--- src/rtl/ann_host_sequencer.sv ---
// Host-side sequencer for the ANN accelerator: kd-tree load, query load, start/wait, result drain.
// Optional fsm_done watchdog is enabled by defining ANN_SEQ_TIMEOUT_EN.
module ann_host_sequencer #(
  parameter int DATA_W    = 11,
  parameter int CNT_W     = 16,
  parameter int TIMEOUT_W = 20
) (
  input  logic              io_clk,
  input  logic              io_rst,
  input  logic              cmd_valid,
  output logic              cmd_ready,
  input  logic              cmd_load_tree,
  input  logic [CNT_W-1:0]  cmd_tree_words,
  input  logic [CNT_W-1:0]  cmd_query_words,
  input  logic [CNT_W-1:0]  cmd_result_words,
  input  logic              src_valid,
  input  logic [DATA_W-1:0] src_data,
  output logic              src_ready,
  output logic              snk_valid,
  output logic [DATA_W-1:0] snk_data,
  input  logic              snk_ready,
  output logic              in_fifo_wenq,
  output logic [DATA_W-1:0] in_fifo_wdata,
  input  logic              in_fifo_wfull_n,
  output logic              out_fifo_deq,
  input  logic [DATA_W-1:0] out_fifo_rdata,
  input  logic              out_fifo_rempty_n,
  output logic              load_kdtree,
  output logic              fsm_start,
  input  logic              fsm_done,
  output logic              send_best_arr,
  output logic              busy,
  output logic              done,
  output logic              err_timeout
);

  localparam logic [2:0] S_IDLE       = 3'd0;
  localparam logic [2:0] S_LOAD_TREE  = 3'd1;
  localparam logic [2:0] S_LOAD_QUERY = 3'd2;
  localparam logic [2:0] S_START      = 3'd3;
  localparam logic [2:0] S_WAIT_DONE  = 3'd4;
  localparam logic [2:0] S_DRAIN      = 3'd5;
  localparam logic [2:0] S_FINISH     = 3'd6;

  logic [2:0]       state_q, state_d;
  logic [CNT_W-1:0] remaining_q, remaining_d;
  logic [CNT_W-1:0] query_q, query_d;
  logic [CNT_W-1:0] result_q, result_d;
  logic             load_phase, drain_phase, rem_nz, rem_last;

  assign load_phase  = (state_q == S_LOAD_TREE) || (state_q == S_LOAD_QUERY);
  assign drain_phase = (state_q == S_DRAIN);
  assign rem_nz      = (remaining_q != '0);
  assign rem_last    = (remaining_q == CNT_W'(1));

  // Handshakes are gated by the remaining count so a phase can never over-run.
  assign src_ready     = load_phase & in_fifo_wfull_n & rem_nz;
  assign in_fifo_wenq  = src_valid & src_ready;
  assign in_fifo_wdata = load_phase ? src_data : '0;
  assign snk_valid     = drain_phase & out_fifo_rempty_n & rem_nz;
  assign snk_data      = drain_phase ? out_fifo_rdata : '0;
  assign out_fifo_deq  = snk_valid & snk_ready;

  assign cmd_ready     = (state_q == S_IDLE);
  assign busy          = (state_q != S_IDLE);
  assign load_kdtree   = (state_q == S_LOAD_TREE);
  assign fsm_start     = (state_q == S_START);
  assign send_best_arr = drain_phase;
  assign done          = (state_q == S_FINISH);

`ifdef ANN_SEQ_TIMEOUT_EN
  localparam logic [TIMEOUT_W-1:0] TIMER_LAST = {{(TIMEOUT_W-1){1'b1}}, 1'b0};
  logic [TIMEOUT_W-1:0] timer_q, timer_d;
  logic                 err_q, err_d;
  assign err_timeout = err_q;
`else
  assign err_timeout = 1'b0;
  if (TIMEOUT_W < 1) begin : g_timeout_w_invalid
  end
`endif

  always_comb begin
    state_d     = state_q;
    remaining_d = remaining_q;
    query_d     = query_q;
    result_d    = result_q;
`ifdef ANN_SEQ_TIMEOUT_EN
    timer_d     = timer_q;
    err_d       = err_q;
`endif
    case (state_q)
      S_IDLE: begin
        if (cmd_valid) begin
          query_d  = cmd_query_words;
          result_d = cmd_result_words;
          if (cmd_load_tree && (cmd_tree_words != '0)) begin
            state_d     = S_LOAD_TREE;
            remaining_d = cmd_tree_words;
          end else if (cmd_query_words != '0) begin
            state_d     = S_LOAD_QUERY;
            remaining_d = cmd_query_words;
          end else begin
            state_d = S_START;
          end
        end
      end
      S_LOAD_TREE: begin
        if (in_fifo_wenq) begin
          remaining_d = remaining_q - CNT_W'(1);
          if (rem_last) begin
            if (query_q != '0) begin
              state_d     = S_LOAD_QUERY;
              remaining_d = query_q;
            end else begin
              state_d = S_START;
            end
          end
        end
      end
      S_LOAD_QUERY: begin
        if (in_fifo_wenq) begin
          remaining_d = remaining_q - CNT_W'(1);
          if (rem_last) state_d = S_START;
        end
      end
      S_START: begin
        state_d = S_WAIT_DONE;
`ifdef ANN_SEQ_TIMEOUT_EN
        timer_d = '0;
`endif
      end
      S_WAIT_DONE: begin
        if (fsm_done) begin
          if (result_q != '0) begin
            state_d     = S_DRAIN;
            remaining_d = result_q;
          end else begin
            state_d = S_FINISH;
          end
        end
`ifdef ANN_SEQ_TIMEOUT_EN
        else begin
          // Last count value is reached on the final waiting cycle; abort without draining.
          timer_d = timer_q + 1'b1;
          if (timer_q == TIMER_LAST) begin
            err_d   = 1'b1;
            state_d = S_FINISH;
          end
        end
`endif
      end
      S_DRAIN: begin
        if (out_fifo_deq) begin
          remaining_d = remaining_q - CNT_W'(1);
          if (rem_last) state_d = S_FINISH;
        end
      end
      S_FINISH: state_d = S_IDLE;
      default:  state_d = S_IDLE;
    endcase
  end

  always_ff @(posedge io_clk) begin
    if (io_rst) begin
      state_q     <= S_IDLE;
      remaining_q <= '0;
      query_q     <= '0;
      result_q    <= '0;
    end else begin
      state_q     <= state_d;
      remaining_q <= remaining_d;
      query_q     <= query_d;
      result_q    <= result_d;
    end
  end

`ifdef ANN_SEQ_TIMEOUT_EN
  always_ff @(posedge io_clk) begin
    if (io_rst) begin
      timer_q <= '0;
      err_q   <= 1'b0;
    end else begin
      timer_q <= timer_d;
      err_q   <= err_d;
    end
  end
`endif

endmodule

--- config.mk ---
export PLATFORM = asap7
export DESIGN_NAME = ann_host_sequencer
export DESIGN_NICKNAME = d
export VERILOG_FILES = /design/src/rtl/ann_host_sequencer.sv
export SDC_FILE = /design/constraint.sdc
export NUM_CORES = 1
export LEC_CHECK = 0
export CAP_MARGIN = 5
export CORE_AREA = 1 1 12 11.2
export CORNER = BC
export CTS_BUF_LIST = BUFx2_ASAP7_75t_R
export DETAILED_ROUTE_END_ITERATION = 6
export DIE_AREA = 0 0 13 12.2
export DONT_BUFFER_PORTS = 1
export GPL_ROUTABILITY_DRIVEN = 1
export PLACE_DENSITY_LB_ADDON = 0.15
export RECOVER_POWER = 25
export SYNTH_ARGS = -nofsm -noshare
export SYNTH_HDL_FRONTEND = slang
export SYNTH_SLANG_ARGS = --single-unit
export TNS_END_PERCENT = 30
--- constraint.sdc ---
# times in ps, capacitances in fF
create_clock -name io_clk -period 265 [get_ports io_clk]
set_input_delay 26.5 -clock io_clk [delete_from_list [all_inputs] [get_ports io_clk]]
set_output_delay 26.5 -clock io_clk [all_outputs]
set_load 3 [all_outputs]
Word level (Yosys, flattened, before mapping)
Cells that the tools add are included.
{ "op_classes": {"n_addsub": 1, "n_eq_ne": 17, "n_mux": 26, "n_bitwise": 6, "n_reduce_logical": 13} }
{ "op_table": {"columns": ["operator", "n"], "rows": [
  ["two-way mux 16 bit", 10],
  ["case mux 16 bit (5 select lines)", 1],
  ["nonzero test 16 bit", 5],
  ["two-way mux 3 bit", 8],
  ["two-way mux 11 bit", 2],
  ["case mux 3 bit (6 select lines)", 1],
  ["equality test 16 x 1 -> 1 bit (second input constant)", 1],
  ["AND reduction 8 bit", 2],
  ["subtractor 16 x 1 -> 16 bit (second input constant)", 1],
  ["inequality test 2 bit (second input constant)", 7],
  ["equality test 3 bit (second input constant)", 3],
  ["bitwise AND 1 bit", 6],
  ["equality test 3 x 2 -> 1 bit (second input constant)", 2],
  ["nonzero test 5 bit", 1],
  ["two-way mux 2 bit", 2],
  ["inequality test 2 x 1 -> 1 bit (second input constant)", 2],
  ["equality test 3 x 1 -> 1 bit (second input constant)", 1],
  ["logical NOT 3 bit", 1],
  ["inequality test 3 x 1 -> 1 bit (second input constant)", 1],
  ["nonzero test 3 bit", 1],
  ["two-way mux 1 bit", 2],
  ["AND reduction 2 bit", 1],
  ["logical AND 1 bit", 1],
  ["logical OR 1 bit", 1]
]} }
{ "totals": {"regBits": 51, "in_bits": 79, "out_inout_bits": 33, "wordCells": 67} }

Depth between registers and ports, before layout
Gate-level depths: netlist (run 1).
{ "depth": {"word_depth": 7, "depth_mapped": 10, "ltp_nobuf": 7} }

Least setup slack after synthesis (run 1)
Ideal clock, no wire load.
{ "synth_path": {"kind": "register to register", "start": "register remaining_q[0]", "end": "register remaining_q[0]", "setup_time_ps": 15.0, "t_arrival_ps": 228.0, "t_required_ps": 250.0, "setup_slack_ps": 21.9, "stages_incl_launch_ff": 9, "n_path_buf": 1, "period_less_slack_ps": 243.1, "path_cell_list": "DFFHQNx1 -> AND4x1 -> AND5x1 -> OR3x1 -> AOI211x1 -> NAND3x1 -> BUFx6f -> AND2x2 -> OA21x2"} }
{ "synth_between": {"elab_chain_cells": 5, "word_cells_on_any_way": 17, "cone_classes": "add/sub: 1; eq/ne: 4; mux: 6; bitwise: 4; reduce/logical: 2"} }
{ "synth_rtl": {"columns": ["item", "line", "source"], "rows": [
  ["start: declaration", "46", "logic [CNT_W-1:0] remaining_q, remaining_d;"],
  ["start signal: assignment", "171", "remaining_q <= remaining_d;"],
  ["subtractor 16 x 1 -> 16 bit / nonzero test 16 bit (equally long branches)", null, null],
  ["two-way mux 16 bit (tied with other cells)", "111", "if (query_q != '0) begin"],
  ["two-way mux 16 bit (tied with other cells)", "110", "if (rem_last) begin"],
  ["two-way mux 16 bit / inequality test 2 bit (equally long branches)", null, null],
  ["case mux 16 bit (5 select lines) / AND reduction 8 bit (equally long branches)", null, null]
]} }
Parallel ways exist; a longest one is shown, timed or not. The select of a mux whose other input is x is not followed.
A chain may end at the register's enable or synchronous reset.

Worst setup path after layout (run 1)
{ "layout_path": {"start": "register remaining_q[8]", "end": "register remaining_q[9]"} }
The elaborated chain is that of the path after synthesis.

==> flow_summary.yaml, run 1 <==
route:
  drtIter0Drc: 133
  m4_length_um: 151
  routed_wl_mm: 1.298
  remaining_drc_errors: 0
  viasPerCell: 7.918
  wire_per_inst_um: 2.422
  drtAntennaViolNets: 0
  m3_length_um: 591
  firstDrtPassIters: 4
  vias: 4244
  wl_m2_um: 472
timing:
  fmax_ghz: 3.923
  rsz0062_at_grt: "no"
  finalSetupTns_ps: 0
  relSlewSlack_pct: 72.28
  period_minus_slack_ps: 254.9
  finalHoldViolations: 0
  setup_viol: 0
  min_period_over_period_pct: 96.19
  worst_slew_pin_slew_ps: 88.71
  final.setup_skew_ps: 5.562
  drv_slew: 0
  hold_ws_ps: 4.615
floorplan:
  core_um2: 109.5
  num_rows: 37
  dieArea_um2: 158.6
  die_h_um: 12.20
  initial_core_util_pct: 44.84
  ioPinCount: 112
  die_w_um: 13
synthesis:
  synth_cell_types: 38
  synth.top_cells.by_count: "DFFHQNx1 (51), NAND2x1 (39), OA211x2 (39), AND2x2 (32), AND3x1 (31)"
  synthesis.instances: 381
  synth_area_leaders: "DFFHQNx1 (30%), OA211x2 (9.3%), NAND2x1 (6.9%)"
  avgSynthCellArea_um2: 0.1289
  synth_top_cell_area_share_pct: 30.29
  async_reset_ff_share_pct: 0
  synth_seq_cells: 51
  synth_nets: 460
  yosysTopAreaCell: "DFFHQNx1"
  ys_seq_area_share_pct: 30.29
  synthFlopType: "DFFHQNx1"
  synth_most_common_cell: "DFFHQNx1"
  yosys_warnings: 1
  synthesis.area_um2: 49.11
placed_design:
  io_buffers: 0
  gp_congestion: 0.5733
  placed_cells: 460
  hpwl_um: 979.3
critical_path:
  critPathSlowestCell: "DFFHQNx1"
  ff2ff_path_depth: 7
  cp_cell_sequence: "AND3x1, AND3x1, AND3x2, NAND3x1, OA222x2, OA211x2, AOI211x1"
  end_kind: "flop"
  cpPeakStageDelay_ps: 47
  start_kind: "flop"
  worstPathArrival_ps: 286
  cpMostUsedCell: "AND3x1"
  path_class: "flop to flop"
  critPathRequiredTime_ps: 296
  cp_max_fo: 14
min_path:
  hp-class: "primary input to flop"
  hold-path-cell-count: 3
power:
  p_switching_uw: 849.2
  vdd_ir_drop_max_mv: 12.49
  p_sw_share_pct: 41.55
  p_total_mw: 2.044
  power_frac_comb_pct: 65.9
  pwr-share-seq_pct: 27.4
  p_int_mw: 1.195
  p_leak_nw: 35.66
  p_clk_share_pct: 6.7
  powerDensity_nw_per_um2: 35630
cells_and_area:
  fin_nets: 540
  area_growth_pct: 16.81
  drive_gt1_share_pct: 48.48
  finish.utilization_pct: 52.38
  fin_cells: 536
  antennaDiodeCount: 0
clock_network:
  cts.sinks: 51
  numCtsBuffers: 5
  root_buffer: "BUFx2"
  insertion_delay_ps: 45
  clk_pin_slew_ps: 34
  h-tree-depth: 2
  ctsLongestPathBuffers: 2
  cts_tree: "done"
outcome:
  status: "complete, no violations"
global_routing:
  grtUsageTotal_pct: 9.855
  grt_overflow: 0
  grt_pass1_wl_mm: 1.995
  grt_max_degree: 43
  grt_pass1_vias: 3944
flow_run:
  max_cap_violations: 0
-- per-stage QoR --
step                      worst slack [ps]  instance area, µm²
after CTS                            8.778               56.91
after detailed placement             13.49               51.77
after global placement               16.80               51.77
after global routing                 3.183               57.36
after floorplan                      21.90               49.11
final                                10.09               57.36
-- cell type report --
type / count / area [µm²]
Fill cell: 599 / 52.15
Clock buffer: 5 / 0.3645
Timing Repair Buffer: 102 / 7.932
Tap cell: 74 / 2.158
Inverter: 20 / 0.8748
Tie cell: 1 / 0.04374
Multi-Input combinational cell: 280 / 30.87
Clock inverter: 3 / 0.2479
Sequential cell: 51 / 14.87
-- sequential cells by signal, indices dropped and copies added, names as in the netlist --
name / flops
query_q: 16
state_q: 3
remaining_q: 16
result_q: 16
-- path summary, 6_finish.rpt --
| kind | from | to | slack [ps] |
|---|---|---|---|
| setup reg to reg | remaining_q[8] | remaining_q[9] | 10 |
| setup / recovery | remaining_q[8] | remaining_q[9] | 10 |
| hold reg to reg | remaining_q[14] | remaining_q[14] | 47 |
| hold / removal | cmd_query_words[2] | remaining_q[2] | 5 |
-- worst max-delay path: cells and delay by family (launching register included) --
family | cells | cell delay, ps
AND/OR/NAND/NOR | 4 | 117
AO/OA/AOI/OAI | 3 | 73
flip-flops | 1 | 47
-- layout by cell type, fill, tap and decap left out, types with 9 or more instances in the layout --
master / netlist / final
AND2x2: 32 / 32
AND3x1: 31 / 31
AND4x1: 14 / 14
AO21x1: 15 / 15
AOI21x1: 12 / 12
BUFx2: 21 / 77
BUFx3: 5 / 29
DFFHQNx1: 51 / 51
INVx1: 19 / 20
NAND2x1: 39 / 39
OA211x2: 39 / 39
OA21x2: 12 / 12
OA222x2: 10 / 10
OAI21x1: 9 / 9
XOR2x2: 9 / 9
-- logic make-up (layout without fill, tap and decap cells) --
group                  Yosys count  in the layout  share of synthesized area (%)
flip-flops                      51             51                          30.29
XOR/XNOR                        12             12                          3.919
AO/OA/AOI/OAI                  123            123                          31.32
buffers and inverters           49            130                          6.977
other                            1              1                        0.08907
AND/OR/NAND/NOR                145            145                          27.40
-- layer usage --
metal	up-vias	part of all wire [%]	track usage, %
M7	-	0	0
M2	2229	36	22.82
M5	0	6.3	2.903
M6	0	0	0
M1	1588	-	-
M4	97	12	3.816
M3	330	46	18.76
-- repair_timing --
action,CTS,global route
endpoints found under the hold margin,42,4
hold buffers,62,4
setup buffers,0,2
setup endpoints to repair,0,4
resized for setup,0,1
-- power groups by stage --
stage          registers (mW)  logic (mW)  clock network, mW
2_1_floorplan           0.565        1.12                  0
3_3_place_gp            0.571        1.27                  0
3_5_place_dp            0.571        1.27                  0
4_1_cts                 0.559        1.33              0.139
5_1_grt                 0.567        1.40              0.145
6_report                0.560        1.35              0.137
Note: power is estimated with default switching activity, not from simulation.
==> run 2: changes to the inputs <==
CORE_AREA = 1 1 12.2 11.3   (was 1 1 12 11.2)
DIE_AREA = 0 0 13.2 12.3   (was 0 0 13 12.2)
==> flow_summary.yaml, run 2 (synthesized netlist as in run 1, its figures left out) <==
timing:
  worst_slew_pin_slew_ps: 121.7
  hold_ws_ps: 2.437
  fmax_ghz: 4.013
  rsz0062_at_grt: "no"
  period_minus_slack_ps: 249.2
  min_period_over_period_pct: 94.02
  final.setup_skew_ps: 5.538
  finalSetupTns_ps: 0
  drv_slew: 0
  setup_viol: 0
  finalHoldViolations: 0
  relSlewSlack_pct: 61.96
placed_design:
  hpwl_um: 993.3
  gp_congestion: 0.5666
  placed_area_um2: 51.39
  io_buffers: 0
power:
  p_switching_uw: 845.7
  p_total_mw: 2.020
  p_leak_nw: 35.28
  p_int_mw: 1.174
  vdd_ir_drop_max_mv: 10.32
  powerDensity_nw_per_um2: 35520
  p_sw_share_pct: 41.87
  pwr-share-seq_pct: 27.6
  p_clk_share_pct: 7.2
  power_frac_comb_pct: 65.2
critical_path:
  end_kind: "flop"
  worstPathArrival_ps: 282
  cpPeakStageDelay_ps: 50
  start_kind: "flop"
  critPathRequiredTime_ps: 298
  cp_cell_sequence: "AND3x1, AND5x1, OR3x1, AOI211x1, AND3x4, BUFx3, OA21x2, AOI221x1"
  path_class: "flop to flop"
  critPathSlowestCell: "DFFHQNx1"
  cp_max_fo: 10
floorplan:
  dieArea_um2: 162.4
  die_h_um: 12.30
  initial_core_util_pct: 44.19
  ioPinCount: 112
  core_um2: 111.1
  die_w_um: 13.20
  num_rows: 37
cells_and_area:
  layout_commonest_cell: "BUFx2"
  multi_input_area_um2: 30.87
  finalInstanceArea_um2: 56.86
  top_regs: "query_q: 16 flops, remaining_q: 16 flops, result_q: 16 flops"
  area_growth_pct: 15.80
  ff_latch_area_um2: 14.87
  antennaDiodeCount: 0
  drive_gt1_share_pct: 47.81
  fillers: 621
  final_cell_mix: "BUFx2 (78), DFFHQNx1 (51), NAND2x1 (39), OA211x2 (39), AND2x2 (32)"
  fin_nets: 534
flow_run:
  max_cap_violations: 0
route:
  wire_per_inst_um: 2.453
  viasPerCell: 7.855
  m3_length_um: 593
  routed_wl_mm: 1.300
  m4_length_um: 126
  routed.top_layer: "M5"
  vias: 4163
  remaining_drc_errors: 0
  firstDrtPassIters: 4
  drtIter0Drc: 111
  wl_m2_um: 493
  drtAntennaViolNets: 0
global_routing:
  grt_max_degree: 37
  grtUsageTotal_pct: 9.560
  grt_pass1_wl_mm: 1.990
  grt_pass1_vias: 3886
  grt_overflow: 0
clock_network:
  cts.sinks: 51
  ctsLongestPathBuffers: 2
  numCtsBuffers: 5
  h-tree-depth: 2
  root_buffer: "BUFx2"
  clk_pin_slew_ps: 39
  insertion_delay_ps: 46
  cts_tree: "done"
outcome:
  status: "complete, no violations"
min_path:
  hp-class: "primary input to flop"
## run 2: cell count changes in the layout (fill, tap and decap cells not counted)
cell and delta:
BUFx2 +1, BUFx3 -7, INVx2 -1, INVx4 +1
INVx5 -1, INVx6 +1
## run 2: final timing paths
path | cells after the start | from | slack, ps | endpoint
worst max-delay path | 8 | remaining_q[10] | 16 | remaining_q[3]
worst max register to register | 8 | remaining_q[10] | 16 | remaining_q[3]
worst min-delay path | 3 | cmd_query_words[2] | 2 | remaining_q[2]
worst min register to register | 1 | remaining_q[10] | 47 | remaining_q[10]
## run 2: worst max-delay path, delay by kind of cell (launching register included)
kind                   cells  cell delay [ps]
AND/OR/NAND/NOR            4              112
flip-flops                 1               50
AO/OA/AOI/OAI              3               49
buffers and inverters      1               22
## run 2: layer usage
layer	vias up	GRT usage (%)
M7	-	0
M6	0	0
M5	0	3.323
M4	89	3.200
M3	295	18.08
M2	2203	22.18
M1	1576	-
## run 2: layout make-up
class | instances | share of cell area, %
repair buffers | 96 | 13.00
multi-input cells | 280 | 54.28
inverters | 20 | 1.538
clock buffers | 5 | 0.6410
flip-flops and latches | 51 | 26.15
well taps | 74 | 3.795
tie cells | 1 | 0.07692
clock inverters | 3 | 0.5128
## run 2: power by group through the flow
stage | Sequential (mW) | Clock, mW | Combinational (mW)
floorplan | 0.565 | 0 | 1.12
global placement | 0.571 | 0 | 1.25
detailed placement | 0.570 | 0 | 1.25
CTS | 0.558 | 0.146 | 1.31
global route | 0.565 | 0.153 | 1.37
finish | 0.558 | 0.145 | 1.32
## run 2: per-stage QoR
stage	utilization [%]	std cells	setup slack, ps
finish	51.17	530	15.84
global route	51.17	530	7.302
CTS	51.17	529	9.072
detailed placement	46.25	455	16.61
global placement	46.25	455	20.15
floorplan	-	381	21.90
## run 2: timing repair
action | 4_1_cts | 5_1_grt
endpoints found under the setup margin | 0 | 3
hold buffers | 66 | 0
gates resized for setup | 0 | 1
hold endpoints to repair | 42 | 0
setup buffers | 0 | 1
==> run 3: changes to the inputs <==
CORE_AREA = 1 1 9 15.2   (was 1 1 12.2 11.3)
DIE_AREA = 0 0 10 16.2   (was 0 0 13.2 12.3)
==> flow_summary.yaml, run 3 (synthesized netlist as in run 1, its figures left out) <==
outcome:
  status: "complete, no violations"
floorplan:
  ioPinCount: 112
  die_h_um: 16.20
  die_w_um: 10
  num_rows: 52
  core_um2: 111.5
  dieArea_um2: 162.0
  initial_core_util_pct: 44.06
route:
  drtIter0Drc: 59
  drtAntennaViolNets: 0
  routed_wl_mm: 1.380
  remaining_drc_errors: 0
  m3_length_um: 772
  firstDrtPassIters: 4
  wl_m2_um: 395
  m4_length_um: 138
  vias: 4134
  viasPerCell: 7.330
  wire_per_inst_um: 2.447
critical_path:
  start_kind: "flop"
  critPathSlowestCell: "DFFHQNx1"
  worst_r2r_endpoint: "remaining_q[12]"
  critPathRequiredTime_ps: 297
  r2r_slack_ps: 7
  cpMostUsedCell: "AOI211x1"
  worstPathArrival_ps: 290
  path_class: "flop to flop"
  path_buf_inv: 0
  cp_cell_sequence: "AND4x1, AND5x1, OR3x1, AOI211x1, AND3x2, OA211x2, AOI211x1"
  cp_max_fo: 11
  end_kind: "flop"
  rr_startpoint: "remaining_q[4]"
  cpPeakStageDelay_ps: 50
  ff2ff_path_depth: 7
  crit_family: "simple AND/OR/NAND/NOR gates"
timing:
  final.setup_skew_ps: 4.504
  drv_slew: 0
  period_minus_slack_ps: 258.2
  finalSetupTns_ps: 0
  worst_slew_pin_slew_ps: 92.66
  setup_viol: 0
  fmax_ghz: 3.873
  relSlewSlack_pct: 71.04
  rsz0062_at_grt: "no"
  finalHoldViolations: 0
  min_period_over_period_pct: 97.43
clock_network:
  h-tree-depth: 2
  insertion_delay_ps: 44
  ctsLongestPathBuffers: 2
  root_buffer: "BUFx2"
  numCtsBuffers: 5
  ctsHoldBuffers: 60
  cts_tree: "done"
  post_cts_resized: 0
  clk_pin_slew_ps: 37
  postCtsSetupRepairBufs: 0
  cts.sinks: 51
power:
  p_total_mw: 2.032
  vdd_ir_drop_max_mv: 6.464
  p_leak_nw: 35.56
  powerDensity_nw_per_um2: 35060
min_path:
  holdPathEnd: "remaining_q[6]"
  min-delay-start: "cmd_query_words[6]"
  hold-path-cell-count: 3
  hp-class: "primary input to flop"
global_routing:
  grt_max_degree: 46
  grt_pass1_wl_mm: 2.055
  grtUsageTotal_pct: 10.16
  grt_pass1_vias: 4068
  grt_overflow: 0
cells_and_area:
  antennaDiodeCount: 0
  fin_nets: 538
  layout_commonest_cell: "BUFx2"
  top_regs: "query_q: 16 flops, remaining_q: 16 flops, result_q: 16 flops"
  drive_gt1_share_pct: 48.26
  area_growth_pct: 18.05
  final_cell_mix: "BUFx2 (75), DFFHQNx1 (51), NAND2x1 (39), OA211x2 (39), AND2x2 (32)"
placed_design:
  hpwl_mm: 1.050
  io_buffers: 0
  gp_congestion: 0.6095
flow_run:
  max_cap_violations: 0
-- run 3: cell count changes in the layout (fill, tap and decap cells not counted), sizes merged --
cell  before  now
BUF      101  105
-- run 3: worst register-to-register path: stages (launching register included) --
cell and delay, ps:
DFFHQNx1 50, AND4x1 32, AND5x1 35, OR3x1 16, AOI211x1 28, AND3x2 34
OA211x2 42, AOI211x1 11
-- run 3: report_power, final --
group	internal (mW)	switching [mW]	total (mW)
Clock	0.0335	0.103	0.137
Sequential	0.467	0.0914	0.558
Combinational	0.684	0.654	1.34
-- run 3: worst max-delay path by stage --
stage                         start               to  slack [ps]  depth (start not counted)
detailed placement  remaining_q[14]  remaining_q[12]          15                          7
global route         remaining_q[4]   remaining_q[9]           1                          7
floorplan            remaining_q[0]   remaining_q[0]          22                          8
finish               remaining_q[4]  remaining_q[12]           7                          7
global placement    remaining_q[14]  remaining_q[12]          18                          7
CTS                  remaining_q[4]  remaining_q[12]           9                          7
-- run 3: final cells by class --
type | count | area [µm²]
timing repair buffer | 100 | 7.786
multi-input combinational | 280 | 30.76
fill | 612 | 53.48
sequential | 51 | 14.87
tie | 1 | 0.04374
clock buffer | 5 | 0.3645
inverter | 20 | 0.8748
tap | 104 | 3.033
clock inverter | 3 | 0.2333
-- run 3: routing by layer --
layer	part of all wire, %	global-route usage [%]	vias up
M7	0	0	-
M4	10	3.316	72
M1	-	-	1584
M2	29	17.36	2166
M6	0	0	0
M5	5.3	3.665	0
M3	56	24.20	312
-- run 3: per-stage QoR --
| step | instance area [µm²] | setup slack, ps | utilization [%] | instances | hold slack, ps |
|---|---|---|---|---|---|
| 6_report | 57.97 | 6.805 | 52.01 | 564 | 4.171 |
| 5_1_grt | 57.97 | 1.327 | 52.01 | 564 | 2.707 |
| 4_1_cts | 57.62 | 8.878 | 51.70 | 558 | 0.009083 |
| 3_5_place_dp | 52.65 | 15.40 | 47.24 | 490 | 23.62 |
| 3_3_place_gp | 52.65 | 17.90 | 47.24 | 490 | 23.43 |
| 2_1_floorplan | 49.11 | 21.90 | - | 381 | 37.58 |
